## config.mk

```make
export PLATFORM = asap7
export DESIGN_NAME = multicycle_control
export DESIGN_NICKNAME = d
export VERILOG_FILES = /design/src/rtl/multicycle_control.sv
export SDC_FILE = /design/constraint.sdc
export NUM_CORES = 1
export LEC_CHECK = 0
export ABC_CLOCK_PERIOD_IN_PS = 240
export BUFFER_PORTS_ARGS = -buffer_cell BUFx3_ASAP7_75t_R
export CORE_MARGIN = 2.5
export CORE_UTILIZATION = 40
export CORNER = BC
export DETAILED_ROUTE_END_ITERATION = 10
export PLACE_DENSITY = 0.79
export SYNTH_ARGS = -nofsm -noshare
export SYNTH_HDL_FRONTEND = slang
export SYNTH_SLANG_ARGS = --single-unit
```

## constraint.sdc

```tcl
# times in ps, capacitances in fF
create_clock -name clk -period 240 [get_ports clk]
set_input_delay 12 -clock clk [delete_from_list [all_inputs] [get_ports clk]]
set_output_delay 12 -clock clk [all_outputs]
set_load 1 [all_outputs]
```

## src/rtl/multicycle_control.sv

```systemverilog
// Multicycle CPU main control: Moore FSM sequencing fetch/decode/execute/writeback.
// Define MC_MEM_STALL_EN to hold FETCH, MEM_READ and MEM_WRITE until mem_ready.
//
// state     | meaning
// FETCH     | read instruction, load IR, PC <= PC + 1
// DECODE    | register read, precompute branch target, flag illegal opcode
// MEM_ADDR  | ALU computes load/store address
// MEM_READ  | data memory read at ALUOut
// MEM_WB    | write loaded data to register file
// MEM_WRITE | data memory write at ALUOut
// R_EXEC    | ALU operation selected by func
// R_WB      | write ALU result to rd
// BRANCH    | compare and conditionally take branch target
// JUMP      | PC <= jump target
module multicycle_control (
  input  logic       clk,
  input  logic       rst_n,
  input  logic [3:0] opcode,
  input  logic       mem_ready,
  output logic [1:0] ALUop,
  output logic       alu_src_a,
  output logic [1:0] alu_src_b,
  output logic       pc_write,
  output logic       pc_write_cond,
  output logic       pc_write_not,
  output logic [1:0] pc_source,
  output logic       ir_write,
  output logic       mem_read,
  output logic       mem_write,
  output logic       i_or_d,
  output logic       reg_write,
  output logic       reg_dst,
  output logic       mem_to_reg,
  output logic       illegal_op,
  output logic [3:0] state
);

  localparam logic [3:0] S_FETCH     = 4'd0;
  localparam logic [3:0] S_DECODE    = 4'd1;
  localparam logic [3:0] S_MEM_ADDR  = 4'd2;
  localparam logic [3:0] S_MEM_READ  = 4'd3;
  localparam logic [3:0] S_MEM_WB    = 4'd4;
  localparam logic [3:0] S_MEM_WRITE = 4'd5;
  localparam logic [3:0] S_R_EXEC    = 4'd6;
  localparam logic [3:0] S_R_WB      = 4'd7;
  localparam logic [3:0] S_BRANCH    = 4'd8;
  localparam logic [3:0] S_JUMP      = 4'd9;

  logic [3:0] r_state;
  logic [3:0] w_next;
  logic       w_mem_ok;
  logic       w_op_r, w_op_lw, w_op_sw, w_op_beq, w_op_bne, w_op_j, w_op_legal;

  assign w_op_r     = (opcode == 4'b0000);
  assign w_op_lw    = (opcode == 4'b1000);
  assign w_op_sw    = (opcode == 4'b1001);
  assign w_op_beq   = (opcode == 4'b0101);
  assign w_op_bne   = (opcode == 4'b0110);
  assign w_op_j     = (opcode == 4'b1111);
  assign w_op_legal = w_op_r | w_op_lw | w_op_sw | w_op_beq | w_op_bne | w_op_j;

`ifdef MC_MEM_STALL_EN
  assign w_mem_ok = mem_ready;
`else
  // mem_ready is deliberately a don't-care in the single-cycle-memory build
  assign w_mem_ok = mem_ready | 1'b1;
`endif

  always_ff @(posedge clk or negedge rst_n) begin
    if (!rst_n) r_state <= S_FETCH;
    else        r_state <= w_next;
  end

  always_comb begin
    w_next = S_FETCH;
    case (r_state)
      S_FETCH:     w_next = w_mem_ok ? S_DECODE : S_FETCH;
      S_DECODE: begin
        if (w_op_lw || w_op_sw)        w_next = S_MEM_ADDR;
        else if (w_op_r)               w_next = S_R_EXEC;
        else if (w_op_beq || w_op_bne) w_next = S_BRANCH;
        else if (w_op_j)               w_next = S_JUMP;
        else                           w_next = S_FETCH;
      end
      S_MEM_ADDR:  w_next = w_op_lw ? S_MEM_READ : S_MEM_WRITE;
      S_MEM_READ:  w_next = w_mem_ok ? S_MEM_WB : S_MEM_READ;
      S_MEM_WRITE: w_next = w_mem_ok ? S_FETCH : S_MEM_WRITE;
      S_R_EXEC:    w_next = S_R_WB;
      default:     w_next = S_FETCH;
    endcase
  end

  // Outputs are forced low while rst_n is low, since r_state alone would show FETCH strobes.
  always_comb begin
    ALUop         = 2'b00;
    alu_src_a     = 1'b0;
    alu_src_b     = 2'b00;
    pc_write      = 1'b0;
    pc_write_cond = 1'b0;
    pc_write_not  = 1'b0;
    pc_source     = 2'b00;
    ir_write      = 1'b0;
    mem_read      = 1'b0;
    mem_write     = 1'b0;
    i_or_d        = 1'b0;
    reg_write     = 1'b0;
    reg_dst       = 1'b0;
    mem_to_reg    = 1'b0;
    illegal_op    = 1'b0;
    if (rst_n) begin
      case (r_state)
        S_FETCH: begin
          mem_read  = 1'b1;
          ir_write  = w_mem_ok;
          pc_write  = w_mem_ok;
          alu_src_b = 2'b01;
        end
        S_DECODE: begin
          alu_src_b  = 2'b11;
          illegal_op = ~w_op_legal;
        end
        S_MEM_ADDR: begin
          alu_src_a = 1'b1;
          alu_src_b = 2'b10;
        end
        S_MEM_READ: begin
          mem_read = 1'b1;
          i_or_d   = 1'b1;
        end
        S_MEM_WB: begin
          reg_write  = 1'b1;
          mem_to_reg = 1'b1;
        end
        S_MEM_WRITE: begin
          mem_write = 1'b1;
          i_or_d    = 1'b1;
        end
        S_R_EXEC: begin
          alu_src_a = 1'b1;
          ALUop     = 2'b10;
        end
        S_R_WB: begin
          reg_write = 1'b1;
          reg_dst   = 1'b1;
        end
        S_BRANCH: begin
          alu_src_a     = 1'b1;
          ALUop         = 2'b01;
          pc_source     = 2'b01;
          pc_write_cond = w_op_beq;
          pc_write_not  = w_op_bne;
        end
        S_JUMP: begin
          pc_write  = 1'b1;
          pc_source = 2'b10;
        end
        default: ;
      endcase
    end
  end

  assign state = r_state;

endmodule

```

======== Word level (Yosys, flattened, before mapping) ========
Index checks and enable logic that the tools add are counted.
operators by class
  reductions and logical operators ........ 9
  equality and inequality tests ........... 14
  multiplexer cells ....................... 36
  bitwise gates (word level) .............. 6
operator list
  operator              number
  $eq A4 B3 Y1 const B  6
  $mux W1               24
  $eq A4 B4 Y1 const B  5
  $pmux W4 S5           1
  $mux W4               4
  $eq A4 B2 Y1 const B  2
  $logic_not A4 Y1      2
  $pmux W2 S2           2
  $reduce_or A2 Y1      4
  $mux W2               3
  $pmux W2 S3           1
  $or A1 B1 Y1          5
  $eq A4 B1 Y1 const B  1
  $mux W3               1
  $reduce_or A3 Y1      1
  $logic_or A1 B1 Y1    2
  $not A1 Y1            1
storage, ports and cells
  register bits after elaboration ......... 4
  word-level logic and storage cells ...... 66
  input port bits ......................... 7
  output and inout bits ................... 22

======== Longest topological paths before layout ========
Gate-level depths: netlist of run 1.
  depth in word-level cells ............... 9
  mapped depth ............................ 4
  gate-level depth less buffers ........... 3

======== Least setup slack after synthesis of run 1 ========
OpenSTA, ideal clock, no wires.
  path kind ............................... register -> output
  start point ............................. register r_state[2], in the netlist state[2]
  end point ............................... output port illegal_op
  path buffers ............................ 1
  required time ........................... 228.0 ps
  data arrival time ....................... 124.4 ps
  stages on the path, launching flop included .. 4
  setup slack ............................. 103.6 ps
  cells stage by stage .................... DFFASRHQNx1 -> BUFx2 -> AND4x1 -> AND4x1
between the ends
  word-level cells in the longest chain between the ends .. 3
ends and longest elaborated chain
  what                    line  text
  start, declared         49    logic [3:0] r_state;
  start signal, assigned  71    else r_state <= w_next;
  $eq A4 B1 Y1            111   case (r_state)
  $mux W1                 111
  $mux W1                 110   if (rst_n) begin
  end, declared           34    output logic illegal_op,
Every way passes these cells.

======== Worst setup path in the final report of run 1 ========
  start point ............................. register r_state[1], in the netlist state[1]
  end point ............................... output port i_or_d
between the ends
  word-level cells in the longest chain between the ends .. 4
  elaborated cells between the ends (all ways) .. 5
  those cells by class .................... eq/ne (2); mux (2); reduce/logical (1)
ends and longest elaborated chain
  what                                                 line  text
  $eq A4 B3 Y1 / $eq A4 B2 Y1 (equally long branches)  111
  $reduce_or A2 Y1 (no line) (*)                       n/a
  $mux W1 (*)                                          111
  $mux W1 (*)                                          110
  end, declared                                        30    output logic i_or_d,
Mark *: on every way between the ends. The rest lies on a longest branch, timed or not.

==> flow_summary.json, run 1 <==
{
  "die_area_um2": 87.80,
  "hold_viol": 0,
  "hold_buffers": 2,
  "start_util_pct": 43.67,
  "cts.sinks": 4,
  "reg2reg_slack_ps": 75,
  "cts_setup_buffers": 0,
  "max_freq_mhz": 5036,
  "min_path_type": "primary input to register",
  "dr.pass1.iters": 3,
  "cts_tree": "done",
  "die_x_um": 9.370,
  "largest_register_ffs": 4,
  "stdcell_count": 127,
  "grt_overflow_total": 0,
  "fin_ws_ps": 41.44,
  "netlist_area_um2": 7.640,
  "crit_arrival_ps": 187,
  "core_um2": 17.50,
  "grt_max_degree": 15,
  "avgSynthCellArea_um2": 0.1140,
  "worstMarginPinSlew_ps": 78.97,
  "syn_inst": 67,
  "skew_ps": 1.036,
  "wl_per_cell_um": 1.709,
  "drv_slew": 0,
  "slew_headroom_pct": 75.32,
  "cts.repair.resized": 0,
  "die_y_um": 9.370,
  "io_pins": 29,
  "nets": 106,
  "syn_to_final_growth_pct": 43.89,
  "numCtsBuffers": 3,
  "leakagePower_nw": 6.980,
  "place_ws_ps": 69.15,
  "grt_pass1_vias": 721,
  "first_iter_violations": 7,
  "powerDensity_mw_per_mm2": 19260,
  "path_class": "register to output pin",
  "outcome": "finished clean",
  "critPathLaunchType": "register",
  "yosysWarnings": 1,
  "max-cap-violations": 0,
  "postRouteAntennaNets": 0,
  "antenna_cells": 0,
  "vias_per_cell": 5.701,
  "setup_tns_ps": 0,
  "ctsLongestPathBuffers": 2,
  "drc": 0,
  "cts-root-buf": "BUFx2",
  "setup_viol": 0,
  "clk_pin_slew_ps": 6,
  "cts.htree.levels": 1,
  "rsz0062_at_grt": "false",
  "synth_cell_types": 23,
  "gp_congestion": 0.4999,
  "drt_wl_total_um": 217,
  "dp_hpwl_um": 181.5,
  "track_usage_pct": 3.107,
  "port-buffer-count": 27,
  "grt_pass1_wl_um": 349,
  "yosysSeqAreaShare_pct": 19.85,
  "dp_cells": 122,
  "clk_latency_ps": 25,
  "crit_path_end_kind": "output pin",
  "vias": 724,
  "postLayoutCoreUtil_pct": 62.83,
  "required_ps": 228,
  "ir_worst_vdd_uv": 5918,
  "drive_gt1_share_pct": 51.55,
  "ys_ff_latch": 4,
  "period_minus_slack_ps": 198.6,
  "placementRows": 15,
  "cp_max_fo": 12,
  "period_share_pct": 82.73
}
==> path summary, 6_finish.rpt <==
check                                   start                 end  depth (start not counted)
setup / recovery           state[1]$_DFF_PN0_              i_or_d                          4
hold / removal                      opcode[2]  state[3]$_DFF_PN0_                          2
setup reg to reg           state[1]$_DFF_PN0_  state[1]$_DFF_PN0_                          3
min in group asynchronous               rst_n  state[2]$_DFF_PN0_                          3
hold reg to reg            state[3]$_DFF_PN0_  state[0]$_DFF_PN0_                          3
max in group asynchronous               rst_n  state[1]$_DFF_PN0_                          3
==> where the power goes <==
group,internal [mW],leakage (nW),switching [mW]
sequential,0.0281,0.426,0.0125
combinational,0.0808,6.42,0.0641
clock,0.0164,0.130,0.00975
==> metrics by stage <==
| stage | cell area (µm²) | hold WS [ps] | power, mW |
|---|---|---|---|
| floorplan | 7.771 | -4.904 | 0.1409 |
| global placement | 10.63 | 16.64 | 0.1859 |
| detailed placement | 10.63 | 16.53 | 0.1865 |
| CTS | 10.99 | 1.414 | 0.2134 |
| global route | 10.99 | 1.048 | 0.2211 |
| finish | 10.99 | 2.072 | 0.2117 |
==> final cells by class <==
class                   instances  area (µm²)
clock buffers                   3      0.2187
tie cells                       4      0.1750
multi-input cells              46       5.074
repair buffers                 31       2.683
fillers                       108       6.503
flip-flops and latches          4       1.516
well taps                      30      0.8748
inverters                       9      0.4520
==> worst max-delay path, stage by stage, from the launching register on <==
cell and delay, ps:
DFFASRHQNx1 69, INVx1 37, AND4x1 25, OA21x2 16
BUFx3 12
==> layer usage <==
metal / part of all wire, % / track usage, % / wire (µm) / vias up
M2: 39 / 6.055 / 85 / 373
M1: - / - / - / 297
M3: 38 / 5.049 / 82 / 44
M4: 16 / 2.176 / 34 / 10
M7: 0 / 0 / 0 / -
M5: 6.9 / 2.199 / 15 / 0
M6: 0 / 0 / 0 / 0
==> logic make-up after synthesis <==
logic type             Yosys count  share of synthesized area (%)
AND/OR/NAND/NOR                 30                          40.27
other                            1                         0.5725
AO/OA/AOI/OAI                   13                          19.66
buffers and inverters           16                          13.17
flip-flops                       4                          19.85
XOR/XNOR                         3                          6.489
==> cells in the final DEF (no fill, tap or decap), drive strengths merged <==
cell       instances
AND2               3
NOR2               1
DFFASRHQN          4
OAI21              2
AND4              11
BUF               34
AO21               2
OA21               6
AO22               1
XNOR2              3
OR3                2
NAND2              2
AO31               1
INV                9
TIEHI              4
AND3               7
OA211              1
AND5               4
==> synth_stat cells <==
cell type	instances	area share [%]
AND2x2	3	3.4
AND3x1	7	8.0
AND4x1	11	15
AND5x1	3	4.6
AND5x2	1	3.8
AO21x1	2	2.3
AO22x1	1	1.7
AO31x2	1	3.1
BUFx2	4	3.8
BUFx3	3	3.4
DFFASRHQNx1	4	20
INVx1	7	4.0
INVx2	1	0.76
INVx4	1	1.1
NAND2x1	2	2.3
NOR2x1	1	1.1
OA211x2	1	1.5
OA21x2	6	8.0
OAI21x1	2	3.1
OR3x1	2	2.3
TIEHIx1	1	0.57
XNOR2x1	1	2.3
XNOR2x2	2	4.2
Note: power is estimated with default switching activity, not from simulation.
==> run 2: changes to the inputs <==
--- a/config.mk
+++ b/config.mk
@@ -5,7 +5,7 @@
 export SDC_FILE = /design/constraint.sdc
 export NUM_CORES = 1
 export LEC_CHECK = 0
-export ABC_CLOCK_PERIOD_IN_PS = 240
+export ABC_CLOCK_PERIOD_IN_PS = 185
 export BUFFER_PORTS_ARGS = -buffer_cell BUFx3_ASAP7_75t_R
 export CORE_MARGIN = 2.5
 export CORE_UTILIZATION = 40
==> constraint.sdc (replaced) <==
# times in ps, capacitances in fF
create_clock -name clk -period 185 [get_ports clk]
set_input_delay 9.25 -clock clk [delete_from_list [all_inputs] [get_ports clk]]
set_output_delay 9.25 -clock clk [all_outputs]
set_load 1 [all_outputs]
==> run 2 against run 1 <==
Compared with the run above:
- die area unchanged
- clock power up 32%
- combinational power up 44%
- largest power group unchanged
- clock skew up 0.18 ps
- count of clock-buffer cells in the layout unchanged
- via count up 1.1%
- largest cell class unchanged
- first-iteration DRC count down 29%
- final area up 3.6%
- wire length up 2.8%
- worst hold slack better by 8.6 ps
- total power up 38%
==> flow_summary.json, run 2 (synthesized netlist as in run 1, its figures left out) <==
{
  "grt_max_degree": 14,
  "period_minus_slack_ps": 177.6,
  "first_iter_violations": 5,
  "powerDensity_mw_per_mm2": 25600,
  "internal_power_mw": 0.1750,
  "whs_path_depth": 3,
  "postRouteAntennaNets": 0,
  "ir_worst_vdd_uv": 6118,
  "track_usage_pct": 3.170,
  "switchingPower_mw": 0.1164,
  "ctsLongestPathBuffers": 2,
  "combPwrFrac_pct": 71.6,
  "cts.repair.resized": 0,
  "cp_slowest_cell": "DFFASRHQNx1",
  "setup_viol": 0,
  "clk_pin_slew_ps": 8,
  "dp_hpwl_um": 185.5,
  "cp_max_fo": 9,
  "rsz0062_at_grt": "false",
  "worstMarginPinSlew_ps": 44.35,
  "r2r_cells": 3,
  "outcome": "finished clean",
  "cts.htree.levels": 1,
  "drc": 0,
  "cts_tree": "done",
  "fill_cells": 116,
  "cp.depth": 4,
  "p_seq_share_pct": 16.5,
  "drt_wl_total_um": 223,
  "largest_register_ffs": 4,
  "netSwitchingFraction_pct": 39.94,
  "layout_common_cells": "BUFx3 (31), AND4x1 (11), INVx1 (7), AND3x1 (7)",
  "vias_per_cell": 5.588,
  "min_path_type": "primary input to register",
  "cts-root-buf": "BUFx2",
  "io_pins": 29,
  "crit_path_end_kind": "output pin",
  "antenna_cells": 0,
  "cts.sinks": 4,
  "path_class": "register to output pin",
  "numCtsBuffers": 3,
  "max_freq_mhz": 5631,
  "grt_pass1_vias": 704,
  "grt_pass1_wl_um": 356,
  "die_x_um": 9.370,
  "vias": 732,
  "fin_ws_ps": 7.420,
  "placementRows": 15,
  "cp_cell_sequence": "BUFx3 -> AND4x1 -> AND4x1 -> BUFx3",
  "gp_congestion": 0.4963,
  "slew_headroom_pct": 86.14,
  "required_ps": 176,
  "place_ws_ps": 29.65,
  "postLayoutCoreUtil_pct": 65.08,
  "port-buffer-count": 27,
  "max-cap-violations": 0,
  "critPathMaxStageDelay_ps": 56,
  "leakagePower_nw": 7.431,
  "clk_latency_ps": 26,
  "dr.pass1.iters": 2,
  "final_common_cell": "BUFx3",
  "hold_viol": 0,
  "cp_top_family": "flip-flops",
  "path_buf_inv": 2,
  "core_um2": 17.50,
  "syn_to_final_growth_pct": 49.04,
  "wl_per_cell_um": 1.702,
  "skew_ps": 1.217,
  "die_area_um2": 87.80,
  "critPathLaunchType": "register",
  "clock_power_share_pct": 11.9,
  "grt_overflow_total": 0,
  "die_y_um": 9.370,
  "nets": 110,
  "drv_slew": 0,
  "setup_tns_ps": 0,
  "drive_gt1_share_pct": 53.47,
  "start_util_pct": 43.67,
  "crit_arrival_ps": 168,
  "period_share_pct": 95.99
}
-- run 2: cell count changes in the layout (fill, tap and decap cells not counted), sizes merged --
cell / change
BUF: +4
-- run 2: final timing paths --
path | start | to | slack, ps
max | state[2]$_DFF_PN0_ | illegal_op | 7
max reg2reg | state[2]$_DFF_PN0_ | state[3]$_DFF_PN0_ | 39
min in group asynchronous | rst_n | state[0]$_DFF_PN0_ | 11
max in group asynchronous | rst_n | state[3]$_DFF_PN0_ | 160
min | opcode[2] | state[3]$_DFF_PN0_ | 11
min reg2reg | state[1]$_DFF_PN0_ | state[2]$_DFF_PN0_ | 67
-- run 2: cell type report --
| class | count | area [µm²] | area share [%] |
|---|---|---|---|
| repair buffers | 35 | 3.076 | 27.02 |
| well taps | 30 | 0.8748 | 7.682 |
| inverters | 9 | 0.4520 | 3.969 |
| flip-flops and latches | 4 | 1.516 | 13.32 |
| clock buffers | 3 | 0.2187 | 1.921 |
| multi-input cells | 46 | 5.074 | 44.56 |
| tie cells | 4 | 0.1750 | 1.536 |
-- run 2: timing repair --
| action | CTS | global route |
|---|---|---|
| setup buffers | 0 | 1 |
| endpoints found under the hold margin | 5 | 0 |
| setup endpoints to repair | 0 | 4 |
| hold buffers | 3 | 0 |
-- run 2: stage by stage --
stage / instances / total power [mW] / cell area, µm² / hold WS (ps)
final: 131 / 0.2915 / 11.39 / 10.65
after global routing: 131 / 0.3054 / 11.39 / 11.14
after CTS: 130 / 0.2829 / 11.24 / 9.966
after detailed placement: 124 / 0.2467 / 10.80 / 13.91
after global placement: 124 / 0.2448 / 10.80 / 13.93
after floorplan: 70 / 0.1828 / 7.771 / -7.654
-- run 2: power groups by stage --
| stage | sequential (mW) | combinational, mW | clock [mW] |
|---|---|---|---|
| final | 0.0480 | 0.209 | 0.0347 |
| after global placement | 0.0557 | 0.189 | 0 |
| after CTS | 0.0555 | 0.193 | 0.0347 |
| after detailed placement | 0.0559 | 0.191 | 0 |
| after floorplan | 0.0465 | 0.136 | 0 |
| after global routing | 0.0486 | 0.220 | 0.0372 |
-- run 2: layer usage --
| metal | wire [µm] | share of wire (%) | GRT usage, % | vias up |
|---|---|---|---|---|
| M1 | - | - | - | 306 |
| M2 | 85 | 38 | 6.215 | 374 |
| M3 | 88 | 39 | 5.362 | 44 |
| M4 | 35 | 16 | 2.639 | 8 |
| M5 | 12 | 5.4 | 1.497 | 0 |
| M6 | 0 | 0 | 0 | 0 |
| M7 | 0 | 0 | 0 | - |
-- run 2: worst min-delay path, delay by kind of cell --
kind	cells	cell delay, ps
simple gates	1	12
buf+inv	2	25
==> run 3: changes to the inputs <==
--- a/config.mk
+++ b/config.mk
@@ -12,6 +12,7 @@
 export CORNER = BC
 export DETAILED_ROUTE_END_ITERATION = 10
 export PLACE_DENSITY = 0.79
+export REMOVE_ABC_BUFFERS = 1
 export SYNTH_ARGS = -nofsm -noshare
 export SYNTH_HDL_FRONTEND = slang
 export SYNTH_SLANG_ARGS = --single-unit
==> run 3 against run 2 <==
Compared with the run above:
- wire length grew 6.7%
- flip-flop and latch count did not move
- global-route usage up 0.14 points
- cell count increased by 2.3%
- sequential share of layout area is 0.30 points lower
- critical path depth unchanged
- via count is 2.0% higher
- sequential power is 8.1% lower
- clock power down 3%
- final area up 2.3%
- register-to-register slack improved by 3 ps
- critical path type unchanged
- critical endpoint unchanged
- largest cell class unchanged
- highest routed layer unchanged
==> flow_summary.json, run 3 (synthesized netlist as in run 1, its figures left out) <==
{
  "r2r_end": "state[2]$_DFF_PN0_",
  "worstMarginPinSlew_ps": 43.90,
  "rsz0062_at_grt": "false",
  "vias": 747,
  "hold_viol": 0,
  "io_pins": 29,
  "final_common_cell": "BUFx3",
  "port-buffer-count": 27,
  "outcome": "finished clean",
  "first_iter_violations": 15,
  "powerDensity_mw_per_mm2": 25800,
  "syn_to_final_growth_pct": 52.48,
  "period_minus_slack_ps": 175.8,
  "dp_hpwl_um": 192.1,
  "max_freq_mhz": 5689,
  "grt_pass1_vias": 716,
  "required_ps": 176,
  "crit_arrival_ps": 167,
  "reg2reg_slack_ps": 43,
  "layout_common_cells": "BUFx3 (34), AND4x1 (11), INVx1 (7), AND3x1 (7)",
  "regToRegStartpoint": "state[2]$_DFF_PN0_",
  "hold_path_end": "state[3]$_DFF_PN0_",
  "grt_overflow_total": 0,
  "whs_path_depth": 3,
  "cts.sinks": 4,
  "start_util_pct": 43.67,
  "drive_gt1_share_pct": 54.81,
  "cp_max_fo": 9,
  "min_from": "opcode[2]",
  "crit_path_end_kind": "output pin",
  "setup_tns_ps": 0,
  "die_area_um2": 87.80,
  "vias_per_cell": 5.575,
  "postLayoutCoreUtil_pct": 66.58,
  "min_path_type": "primary input to register",
  "ir_worst_vdd_uv": 6010,
  "die_x_um": 9.370,
  "cts.htree.levels": 1,
  "cts.repair.resized": 0,
  "track_usage_pct": 3.305,
  "ctsLongestPathBuffers": 2,
  "period_share_pct": 95.01,
  "core_um2": 17.50,
  "r2r_cells": 4,
  "antenna_cells": 0,
  "cts-root-buf": "BUFx2",
  "drv_slew": 0,
  "cts_tree": "done",
  "nets": 113,
  "max-cap-violations": 0,
  "setup_viol": 0,
  "drt_wl_total_um": 238,
  "clk_latency_ps": 25,
  "placementRows": 15,
  "skew_ps": 0.8871,
  "die_y_um": 9.370,
  "leakagePower_nw": 7.767,
  "dr.pass1.iters": 2,
  "grt_max_degree": 14,
  "gp_congestion": 0.4881,
  "path_class": "register to output pin",
  "critPathLaunchType": "register",
  "slew_headroom_pct": 86.28,
  "holdWs_ps": 11.32,
  "wl_per_cell_um": 1.776,
  "postRouteAntennaNets": 0,
  "largest_register_ffs": 4,
  "numCtsBuffers": 3,
  "grt_pass1_wl_um": 367,
  "clk_pin_slew_ps": 7,
  "drc": 0
}
[run 3: worst max-delay path by stage]
stage | to | cells past startpoint | from | slack, ps
after global routing | reg_dst | 4 | state[3]$_DFF_PN0_ | 3
after detailed placement | pc_source[1] | 4 | state[0]$_DFF_PN0_ | 30
after floorplan | state[3]$_DFF_PN0_ | 3 | state[0]$_DFF_PN0_ | 28
after global placement | pc_source[1] | 4 | state[0]$_DFF_PN0_ | 30
final | illegal_op | 4 | state[2]$_DFF_PN0_ | 9
after CTS | pc_source[1] | 4 | state[0]$_DFF_PN0_ | 2
[run 3: metal layers]
layer | global-route usage, % | wire, µm
M7 | 0 | 0
M6 | 0 | 0
M5 | 1.076 | 7
M4 | 3.426 | 44
M3 | 6.163 | 110
M2 | 5.663 | 76
[run 3: metrics by stage]
| stage | area, µm² | total power [mW] | std cells | setup WS, ps |
|---|---|---|---|---|
| after global routing | 11.65 | 0.3132 | 134 | 3.312 |
| final | 11.65 | 0.3006 | 134 | 9.226 |
| after floorplan | 7.217 | 0.1702 | 63 | 28.34 |
| after CTS | 11.24 | 0.2813 | 130 | 2.068 |
| after global placement | 10.80 | 0.2438 | 124 | 30.44 |
| after detailed placement | 10.80 | 0.2456 | 124 | 30.13 |
[run 3: where the power goes]
group          internal, mW  switching [mW]  total [mW]
logic                 0.125          0.0975       0.223
clock network        0.0213          0.0125      0.0338
registers            0.0364         0.00765      0.0441
total                 0.183           0.118       0.301
[run 3: worst max-delay path, cell delays in order (launching register included)]
cell         delay, ps
DFFASRHQNx1         56
BUFx3               25
AND4x1              23
AND4x1              23
BUFx3               13
[run 3: cell type report]
cell class | count | area, µm²
clock buffers | 3 | 0.2187
fillers | 120 | 5.847
inverters | 9 | 0.4520
multi-input cells | 46 | 5.074
flip-flops and latches | 4 | 1.516
well taps | 30 | 0.8748
tie cells | 4 | 0.1750
repair buffers | 38 | 3.339
[run 3: repair_timing]
action,CTS,global route
hold buffers,3,0
setup buffers,0,4
endpoints found under the setup margin,0,6
endpoints found under the hold margin,5,0
